File: config.mk
export PLATFORM = ihp-sg13g2
export DESIGN_NAME = snow64_memory_access_queue_flat
export DESIGN_NICKNAME = d
export VERILOG_FILES = /design/src/rtl/snow64_memory_access_queue_if.sv /design/src/rtl/snow64_memory_access_queue.sv /design/src/flat_wrapper.sv
export SDC_FILE = /design/constraint.sdc
export NUM_CORES = 2
export LEC_CHECK = 0
export ABC_AREA = 1
export BUFFER_PORTS_ARGS = -buffer_cell sg13g2_buf_2
export CORE_MARGIN = 20
export CORE_UTILIZATION = 35
export DETAILED_ROUTE_END_ITERATION = 8
export PLACE_DENSITY_LB_ADDON = 0.12
export SKIP_CTS_REPAIR_TIMING = 1
export SLEW_MARGIN = 20
export SYNTH_ARGS = -nofsm -noshare
export SYNTH_HDL_FRONTEND = slang
export SYNTH_SLANG_ARGS = --single-unit
File: constraint.sdc
create_clock -name clk -period 1.4 [get_ports clk]
set_clock_uncertainty 0.15 [all_clocks]
set_input_delay 0.14 -clock clk [delete_from_list [all_inputs] [get_ports clk]]
set_output_delay 0.14 -clock clk [all_outputs]
set_load 0.01 [all_outputs]
File: src/rtl/snow64_memory_access_queue_if.sv
// Bundle of every non-clock signal of snow64_memory_access_queue.
//   Requester side : in_req_* (command in), out_req_ready, out_rsp_* (completion out),
//                    out_busy, out_count.
//   Bus guard side : out_mem_* (issued command), in_mem_cmd_accepted, in_mem_valid,
//                    in_mem_data.
// Modports: slave = the queue itself, master = whatever surrounds it.
interface snow64_memory_access_queue_if #(
    parameter int unsigned ADDR_WIDTH = 64,
    parameter int unsigned DATA_WIDTH = 256,
    parameter int unsigned DEPTH      = 4
);
    localparam int unsigned CW = $clog2(DEPTH) + 1;

    logic                  in_req_valid;
    logic                  in_req_is_write;
    logic [ADDR_WIDTH-1:0] in_req_addr;
    logic [DATA_WIDTH-1:0] in_req_data;
    logic                  out_req_ready;

    logic                  out_rsp_valid;
    logic                  out_rsp_is_write;
    logic [DATA_WIDTH-1:0] out_rsp_data;
    logic                  out_busy;
    logic [CW-1:0]         out_count;

    logic                  out_mem_req;
    logic                  out_mem_is_write;
    logic [ADDR_WIDTH-1:0] out_mem_addr;
    logic [DATA_WIDTH-1:0] out_mem_data;
    logic                  in_mem_cmd_accepted;
    logic                  in_mem_valid;
    logic [DATA_WIDTH-1:0] in_mem_data;

    modport slave (
        input  in_req_valid, in_req_is_write, in_req_addr, in_req_data,
        input  in_mem_cmd_accepted, in_mem_valid, in_mem_data,
        output out_req_ready, out_rsp_valid, out_rsp_is_write, out_rsp_data,
        output out_busy, out_count,
        output out_mem_req, out_mem_is_write, out_mem_addr, out_mem_data
    );

    modport master (
        output in_req_valid, in_req_is_write, in_req_addr, in_req_data,
        output in_mem_cmd_accepted, in_mem_valid, in_mem_data,
        input  out_req_ready, out_rsp_valid, out_rsp_is_write, out_rsp_data,
        input  out_busy, out_count,
        input  out_mem_req, out_mem_is_write, out_mem_addr, out_mem_data
    );
endinterface

File: src/rtl/snow64_memory_access_queue.sv
// Mixed read/write memory access queue. Buffers up to DEPTH commands in a circular
// queue and issues them one at a time, in order, to the memory bus guard; produces one
// completion pulse per command.
// Ports:
//   clk   : clock, rising edge
//   rst_n : asynchronous active-low reset
//   bus   : snow64_memory_access_queue_if.slave (requester and bus guard signals)
// The DEPTH/width parameters must match those of the connected interface.
module snow64_memory_access_queue #(
    parameter int unsigned ADDR_WIDTH = 64,
    parameter int unsigned DATA_WIDTH = 256,
    parameter int unsigned DEPTH      = 4
) (
    input logic                          clk,
    input logic                          rst_n,
    snow64_memory_access_queue_if.slave  bus
);
    localparam int unsigned PW = $clog2(DEPTH);
    localparam int unsigned CW = $clog2(DEPTH) + 1;

    typedef enum logic [1:0] {StIdle, StIssue, StWait} state_e;

    // Queue storage; contents are qualified by count, so no reset is needed.
    logic                  fifo_is_write [DEPTH];
    logic [ADDR_WIDTH-1:0] fifo_addr     [DEPTH];
    logic [DATA_WIDTH-1:0] fifo_data     [DEPTH];

    logic [PW-1:0] wr_ptr_q, rd_ptr_q;
    logic [CW-1:0] count_q, count_d;
    state_e        state_q, state_d;

    logic ready, push, pop, complete;

    logic                  mem_req_q, mem_req_d;
    logic                  mem_is_write_q, mem_is_write_d;
    logic [ADDR_WIDTH-1:0] mem_addr_q, mem_addr_d;
    logic [DATA_WIDTH-1:0] mem_data_q, mem_data_d;
    logic                  rsp_valid_q, rsp_valid_d;
    logic                  rsp_is_write_q, rsp_is_write_d;
    logic [DATA_WIDTH-1:0] rsp_data_q, rsp_data_d;

    // Readiness comes from registered count only; a pop in the same cycle does not
    // make room for a push into a full queue.
    assign ready = (count_q != CW'(DEPTH));
    assign push  = bus.in_req_valid && ready;

    always_ff @(posedge clk) begin
        if (push) begin
            fifo_is_write[wr_ptr_q] <= bus.in_req_is_write;
            fifo_addr[wr_ptr_q]     <= bus.in_req_addr;
            fifo_data[wr_ptr_q]     <= bus.in_req_data;
        end
    end

    always_comb begin
        count_d = count_q;
        if (push && !pop) begin
            count_d = count_q + CW'(1);
        end else if (pop && !push) begin
            count_d = count_q - CW'(1);
        end
    end

    always_ff @(posedge clk or negedge rst_n) begin
        if (!rst_n) begin
            wr_ptr_q <= '0;
            rd_ptr_q <= '0;
            count_q  <= '0;
        end else begin
            if (push) wr_ptr_q <= wr_ptr_q + PW'(1);
            if (pop)  rd_ptr_q <= rd_ptr_q + PW'(1);
            count_q <= count_d;
        end
    end

    // Engine: state register.
    always_ff @(posedge clk or negedge rst_n) begin
        if (!rst_n) begin
            state_q <= StIdle;
        end else begin
            state_q <= state_d;
        end
    end

    // Engine: next state.
    always_comb begin
        state_d = state_q;
        unique case (state_q)
            StIdle: begin
                if (count_q != '0) state_d = StIssue;
            end
            StIssue: begin
                if (bus.in_mem_cmd_accepted) begin
                    state_d = bus.in_mem_valid ? StIdle : StWait;
                end
            end
            StWait: begin
                if (bus.in_mem_valid) state_d = StIdle;
            end
            default: state_d = StIdle;
        endcase
    end

    // Engine: pop/complete decode and next values of the registered outputs.
    always_comb begin
        pop            = 1'b0;
        complete       = 1'b0;
        mem_req_d      = mem_req_q;
        mem_is_write_d = mem_is_write_q;
        mem_addr_d     = mem_addr_q;
        mem_data_d     = mem_data_q;
        unique case (state_q)
            StIdle: begin
                pop       = (count_q != '0);
                mem_req_d = pop;
                if (pop) begin
                    mem_is_write_d = fifo_is_write[rd_ptr_q];
                    mem_addr_d     = fifo_addr[rd_ptr_q];
                    mem_data_d     = fifo_data[rd_ptr_q];
                end
            end
            StIssue: begin
                // Valid before the accept is not a completion.
                if (bus.in_mem_cmd_accepted) begin
                    mem_req_d = 1'b0;
                    complete  = bus.in_mem_valid;
                end
            end
            StWait: begin
                complete = bus.in_mem_valid;
            end
            default: ;
        endcase

        rsp_valid_d    = complete;
        rsp_is_write_d = complete ? mem_is_write_q : rsp_is_write_q;
        // Write completions leave the last read data in place.
        rsp_data_d     = (complete && !mem_is_write_q) ? bus.in_mem_data : rsp_data_q;
    end

    always_ff @(posedge clk or negedge rst_n) begin
        if (!rst_n) begin
            mem_req_q      <= 1'b0;
            mem_is_write_q <= 1'b0;
            mem_addr_q     <= '0;
            mem_data_q     <= '0;
            rsp_valid_q    <= 1'b0;
            rsp_is_write_q <= 1'b0;
            rsp_data_q     <= '0;
        end else begin
            mem_req_q      <= mem_req_d;
            mem_is_write_q <= mem_is_write_d;
            mem_addr_q     <= mem_addr_d;
            mem_data_q     <= mem_data_d;
            rsp_valid_q    <= rsp_valid_d;
            rsp_is_write_q <= rsp_is_write_d;
            rsp_data_q     <= rsp_data_d;
        end
    end

    assign bus.out_req_ready    = ready;
    assign bus.out_count        = count_q;
    assign bus.out_busy         = (count_q != '0) || (state_q != StIdle);
    assign bus.out_mem_req      = mem_req_q;
    assign bus.out_mem_is_write = mem_is_write_q;
    assign bus.out_mem_addr     = mem_addr_q;
    assign bus.out_mem_data     = mem_data_q;
    assign bus.out_rsp_valid    = rsp_valid_q;
    assign bus.out_rsp_is_write = rsp_is_write_q;
    assign bus.out_rsp_data     = rsp_data_q;
endmodule

File: src/flat_wrapper.sv
// flat-port wrapper written by rule: the top's interface ports become plain ports
module snow64_memory_access_queue_flat 
#(
    parameter int unsigned ADDR_WIDTH = 64,
    parameter int unsigned DATA_WIDTH = 256,
    parameter int unsigned DEPTH      = 4
)
  (clk, rst_n, bus_in_req_valid, bus_in_req_is_write, bus_in_req_addr, bus_in_req_data, bus_in_mem_cmd_accepted, bus_in_mem_valid, bus_in_mem_data, bus_out_req_ready, bus_out_rsp_valid, bus_out_rsp_is_write, bus_out_rsp_data, bus_out_busy, bus_out_count, bus_out_mem_req, bus_out_mem_is_write, bus_out_mem_addr, bus_out_mem_data);
  snow64_memory_access_queue_if #(.ADDR_WIDTH(ADDR_WIDTH), .DATA_WIDTH(DATA_WIDTH), .DEPTH(DEPTH)) bus_i ();
  input logic clk;
  input logic rst_n;
  input wire logic [$bits(bus_i.in_req_valid)-1:0] bus_in_req_valid;
  input wire logic [$bits(bus_i.in_req_is_write)-1:0] bus_in_req_is_write;
  input wire logic [$bits(bus_i.in_req_addr)-1:0] bus_in_req_addr;
  input wire logic [$bits(bus_i.in_req_data)-1:0] bus_in_req_data;
  input wire logic [$bits(bus_i.in_mem_cmd_accepted)-1:0] bus_in_mem_cmd_accepted;
  input wire logic [$bits(bus_i.in_mem_valid)-1:0] bus_in_mem_valid;
  input wire logic [$bits(bus_i.in_mem_data)-1:0] bus_in_mem_data;
  output wire logic [$bits(bus_i.out_req_ready)-1:0] bus_out_req_ready;
  output wire logic [$bits(bus_i.out_rsp_valid)-1:0] bus_out_rsp_valid;
  output wire logic [$bits(bus_i.out_rsp_is_write)-1:0] bus_out_rsp_is_write;
  output wire logic [$bits(bus_i.out_rsp_data)-1:0] bus_out_rsp_data;
  output wire logic [$bits(bus_i.out_busy)-1:0] bus_out_busy;
  output wire logic [$bits(bus_i.out_count)-1:0] bus_out_count;
  output wire logic [$bits(bus_i.out_mem_req)-1:0] bus_out_mem_req;
  output wire logic [$bits(bus_i.out_mem_is_write)-1:0] bus_out_mem_is_write;
  output wire logic [$bits(bus_i.out_mem_addr)-1:0] bus_out_mem_addr;
  output wire logic [$bits(bus_i.out_mem_data)-1:0] bus_out_mem_data;
  assign bus_i.in_req_valid = bus_in_req_valid;
  assign bus_i.in_req_is_write = bus_in_req_is_write;
  assign bus_i.in_req_addr = bus_in_req_addr;
  assign bus_i.in_req_data = bus_in_req_data;
  assign bus_i.in_mem_cmd_accepted = bus_in_mem_cmd_accepted;
  assign bus_i.in_mem_valid = bus_in_mem_valid;
  assign bus_i.in_mem_data = bus_in_mem_data;
  assign bus_out_req_ready = bus_i.out_req_ready;
  assign bus_out_rsp_valid = bus_i.out_rsp_valid;
  assign bus_out_rsp_is_write = bus_i.out_rsp_is_write;
  assign bus_out_rsp_data = bus_i.out_rsp_data;
  assign bus_out_busy = bus_i.out_busy;
  assign bus_out_count = bus_i.out_count;
  assign bus_out_mem_req = bus_i.out_mem_req;
  assign bus_out_mem_is_write = bus_i.out_mem_is_write;
  assign bus_out_mem_addr = bus_i.out_mem_addr;
  assign bus_out_mem_data = bus_i.out_mem_data;
  snow64_memory_access_queue #(.ADDR_WIDTH(ADDR_WIDTH), .DATA_WIDTH(DATA_WIDTH), .DEPTH(DEPTH)) u_core (.clk(clk), .rst_n(rst_n), .bus(bus_i));
endmodule
# Word level (Yosys, flattened, before mapping)
# Memories as Yosys holds them, arrays and structs flattened. A register that Yosys moved wholly into a read port is not among the register bits.
# Index checks and enable logic that the tools add are counted.
# totals
reg_bits	268
ramBits	1284
in_bits	582
output_inout_bits	585
elab_cells	54
mem_count	3
# memory_table
name	depth	word_bits	rd	rd_clocked_by_memory_dff	wr	line_no	text
u_core.fifo_data	4	256	1	1	1	snow64_memory_access_queue.sv:26	logic [DATA_WIDTH-1:0] fifo_data [DEPTH];
u_core.fifo_addr	4	64	1	1	1	snow64_memory_access_queue.sv:25	logic [ADDR_WIDTH-1:0] fifo_addr [DEPTH];
u_core.fifo_is_write	4	1	1	1	1	snow64_memory_access_queue.sv:24	logic fifo_is_write [DEPTH];
# classes
add_sub_neg	4
n_eq_ne	6
mux	14
reduce_logical	19
# op_table
cell	count
two-way mux 2 bit	4
logical NOT 1 bit	6
two-way mux 3 bit	2
case mux 2 bit (3 select lines)	1
nonzero test 2 bit	3
two-way mux 1 bit	5
adder 2 x 1 -> 2 bit (second input constant)	2
logical AND 1 bit	4
inequality test 2 bit (second input constant)	2
case mux 1 bit (2 select lines)	2
AND reduction 2 bit	2
adder 3 x 1 -> 3 bit (second input constant)	1
inequality test 3 bit (second input constant)	1
AND reduction 3 bit	1
nonzero test 3 bit	1
subtractor 3 x 1 -> 3 bit (second input constant)	1
equality test 2 x 1 -> 1 bit (second input constant)	1
equality test 2 bit (second input constant)	1
logical NOT 2 bit	1
inequality test 2 x 1 -> 1 bit (second input constant)	1
logical OR 1 bit	1

# Logic depth before layout (Yosys ltp)
# depth
depth_word	6
ltp_mapped	11
mapped_depth_nobuf	7

# Least setup slack after synthesis
# Ideal clock, no wire load.
# synth_timing
path_type	register to register
from	reg u_core.count_q[0] (netlist: u_core.bus.out_count[0])
to	mem u_core.fifo_addr[1][10]
t_arrival_ps	1018
t_required_ps	1124
slack_ps	106
path_stages_with_launch	11
cell_sequence	dfrbpq_1 > nor2_2 > buf_8 > a21oi_2 > buf_8 > nand3_1 > buf_4 > buf_16 > buf_8 > buf_8 > o21ai_1
# synth_between
elab_chain_len	4
# synth_lines
element	line_no	text
start, declared	snow64_memory_access_queue.sv:29	logic [CW-1:0] count_q, count_d;
start signal, assigned	snow64_memory_access_queue.sv:72	count_q <= count_d;
inequality test 3 bit	snow64_memory_access_queue.sv:44	assign ready = (count_q != CW'(DEPTH));
logical AND 1 bit	snow64_memory_access_queue.sv:45	assign push = bus.in_req_valid && ready;
two-way mux 1 bit	snow64_memory_access_queue.sv:48	if (push) begin
two-way mux 1 bit (implied by the code)	snow64_memory_access_queue.sv:50	fifo_addr[wr_ptr_q] <= bus.in_req_addr;
end, declared	snow64_memory_access_queue.sv:25	
# No other way between the ends.

# Worst setup path after layout
# layout_timing
from	reg u_core.count_q[1] (netlist: u_core.bus.out_count[1])
to	mem u_core.fifo_data[2][54]
# layout_between
elab_chain_len	4
# layout_lines
element	line_no	text
inequality test 3 bit	snow64_memory_access_queue.sv:44	
logical AND 1 bit	snow64_memory_access_queue.sv:45	
two-way mux 1 bit	snow64_memory_access_queue.sv:48	
two-way mux 1 bit (implied by the code)	snow64_memory_access_queue.sv:51	fifo_data[wr_ptr_q] <= bus.in_req_data;
end, declared	snow64_memory_access_queue.sv:26	
# No other way between the ends.

==> results.yml <==
floorplanning:
  fp.coreArea_um2: 436000
  nWellTaps: 0
  die_h_um: 703.2
  std_cell_rows: 174
  start_util_pct: 35.31
  die_x_um: 703.2
  dieArea_um2: 494500
  io-pin-count: 1167
power:
  p_sw_share_pct: 27.21
  p_per_area_nw_per_um2: 1115
  p_seq_share_pct: 47.7
  p_leak_nw: 15540
  pwr-share-comb_pct: 30.3
  worst_ir_drop_vdd_mv: 45.97
  p_total_mw: 240.3
  power.switching_mw: 65.40
  p_int_mw: 174.9
  pwr-share-clk_pct: 22.0
route:
  drt-total-wl_um: 397900
  routed_via_density: 5.391
  ant_nets: 0
  drtPass1Iterations: 5
  drcViolationCount: 0
  drt-wirelength-per-cell_um: 29.15
  num_vias: 73580
  drt_iter0_markers: 3479
setup_path:
  start_kind: "register"
  crit_required_ps: 1570
  critPathSlowestCell: "dfrbpq_1"
  cp-startpoint: "u_core.bus.out_count[1]"
  critPathMaxStageDelay_ps: 180
  arrival_ps: 1730
  rr_endpoint: "u_core.fifo_data[2][54]"
  path_class: "reg2reg"
  crit_path_end: "u_core.fifo_data[2][54]"
  regToRegStartpoint: "u_core.bus.out_count[1]"
  rr_worst_depth: 12
  crit_chain: "nor2_2, buf_1, a21oi_2, buf_2, nand3_1, buf_2, buf_16, buf_2, buf_8, buf_8, buf_8, o21ai_1"
  cp_max_fo: 8
  r2r_slack_ps: -150
  endpoint_kind: "register"
synthesis:
  synth_area_leaders: "dfrbpq_1, o21ai_1, nand2_1, inv_1, buf_8"
  yosysSeqAreaShare_pct: 59.61
  yosys_register_bits: 1873
  syn_area_um2: 153900
  syn_inst: 9139
  syn_avg_cell_area_um2: 16.84
  synth.distinct_cells: 21
  yosys.area.top_type: "dfrbpq_1"
  yosysWarnings: 1
  synth.top_cell.area_share_pct: 59.61
clock_tree:
  clock-sinks: 1873
  cts-buffers-inserted: 316
  clockBufferDepth: 4
  cts-root-buf: "buf_16"
  cts_tree: "built"
  htree_levels: 6
  clk_pin_slew_worst_paths_ps: 20
  clk_latency_ps: 460
placement:
  gp_congestion: 0.5729
  io_buffers: 1166
  dp_cells: 12330
  pre_cts_ws_ps: -557.7
  dpl.hpwl_um: 302700
flow_run:
  cap_violations: 0
finish:
  drive_above_1_share_pct: 18.47
  syn2layout_area_growth_pct: 40.08
  n_fill_cell: 24720
  antennaDiodeCount: 0
  finalNonFillerCells: 13650
  nets: 14210
sta:
  slew-limit-headroom_pct: 87.05
  rsz0062_at_grt: "true"
  fin_crit_sh_pct: 111.0
  finalSetupViolCount: 1216
  max_slew.worst_pin.slew_ps: 324.6
  fin_ws_ps: -153.4
  hold_viol_final: 0
  drv_fanout: 1
  finalMaxSlewViolations: 0
  fmax_mhz: 643.8
  period_minus_slack_ps: 1553
grt:
  grt_max_degree: 17
  grt_overflow: 0
  grt_pass1_wl_um: 548300
  grt_pass1_vias: 71980
  antenna_found_initial: 1
  grtUsageTotal_pct: 9.470
min_path:
  min_path_type: "reg2reg"
outcome:
  outcome: "finished with violations"
  violations: "fanout limit, setup timing"
==> power groups by stage <==
stage / Clock (mW) / Sequential (mW) / Combinational (mW)
final: 52.8 / 115 / 72.9
after global routing: 55.3 / 116 / 81.0
after CTS: 53.3 / 115 / 67.1
after detailed placement: 0 / 115 / 66.7
after global placement: 0 / 115 / 66.1
after floorplan: 0 / 114 / 37.4
==> stage by stage <==
step	TNS (ps)	area, um2	hold WS (ps)	util [%]
after global placement	-98140	181000	126.0	41.51
after detailed placement	-144080	181100	129.3	41.54
after floorplan	0	163200	42.78	-
final	-64910	215600	134.8	49.46
after global routing	-272550	215600	-11.01	49.46
after CTS	-82250	196400	-528.1	45.06
==> layout by cell type, fill, tap and decap left out, types with 9 or more instances in the layout <==
cell type      synthesis  layout
o21ai_1             2827    2827
dfrbpq_1            1873    1871
nand2_1             1875    1862
buf_2                193    1503
tiehi                  1    1284
inv_1               1228    1227
dlygate4sd3_1          0     916
buf_1                 56     494
buf_16                 5     452
nor2_1               324     322
a21oi_1              323     307
buf_8                259     286
buf_4                152     241
a21oi_2                1      17
nand2_2                0      13
nand3_1                9       9
==> cell families after synthesis <==
family	Yosys count	synth area share, %
flops	1873	59.61
other cells	1	0.004715
buf+inv	1894	11.30
xor+xnor	5	0.04715
compound gates	3152	18.58
simple gates	2214	10.46
==> layout make-up <==
cell class / count / area (um2) / area share (%)
tie cells: 1284 / 9319 / 4.322
clock buffers: 338 / 15330 / 7.110
clock inverters: 1 / 5.443 / 0.002524
flip-flops and latches: 1873 / 91760 / 42.55
multi-input cells: 5371 / 44920 / 20.83
repair buffers: 3554 / 47590 / 22.07
inverters: 1229 / 6699 / 3.107
==> flip-flops by register name (all words and copies together), names as in the netlist <==
| signal | count |
|---|---|
| u_core.fifo_data | 1024 |
| u_core.bus.out_mem_data | 256 |
| u_core.bus.out_rsp_data | 256 |
| u_core.fifo_addr | 256 |
| u_core.bus.out_mem_addr | 64 |
| u_core.fifo_is_write | 4 |
| u_core.bus.out_count | 3 |
| u_core.rd_ptr_q | 2 |
| u_core.state_q | 2 |
| u_core.wr_ptr_q | 2 |
| u_core.bus.out_mem_is_write | 1 |
| u_core.bus.out_mem_req | 1 |
| u_core.bus.out_rsp_is_write | 1 |
| u_core.bus.out_rsp_valid | 1 |
==> cells in the mapped netlist <==
cell      number
a21o_1         1
buf_4        152
o21ai_1     2827
inv_1       1228
inv_2          1
nor2_1       324
buf_1         56
buf_2        193
a21oi_1      323
nand3_1        9
a21oi_2        1
nor2_2         2
dfrbpq_1    1873
buf_8        259
tiehi          1
nand2_1     1875
nand2b_1       1
xnor2_1        5
nand3b_1       1
buf_16         5
nor2b_1        2
==> layer usage <==
metal   vias up  wire length [um]  track usage [%]
Metal5        -               348          0.02033
Metal1    38720                 -                -
Metal4       20              7255          0.04863
Metal3     1114            189700            17.09
Metal2    33730            200600            21.00
==> how the worst min path moves through the flow <==
stage	cells past startpoint	startpoint	slack, ps	end
2_1_floorplan	1	bus_in_mem_valid	40	u_core.state_q[1]
3_3_place_gp	2	u_core.fifo_addr[2][16]	130	u_core.fifo_addr[2][16]
3_5_place_dp	2	u_core.fifo_data[2][148]	130	u_core.fifo_data[2][148]
4_1_cts	3	bus_in_mem_data[46]	-530	u_core.bus.out_rsp_data[46]
5_1_grt	4	bus_in_req_data[179]	-10	u_core.fifo_data[3][179]
6_report	2	u_core.fifo_data[0][78]	130	u_core.fifo_data[0][78]
==> critical path: cells and delay by family, from the launching register on <==
| kind | cells | cell delay, ps |
|---|---|---|
| simple gates | 2 | 140 |
| compound gates | 2 | 190 |
| flops | 1 | 180 |
| buf+inv | 8 | 760 |
Power figures use the tool's default switching activity.
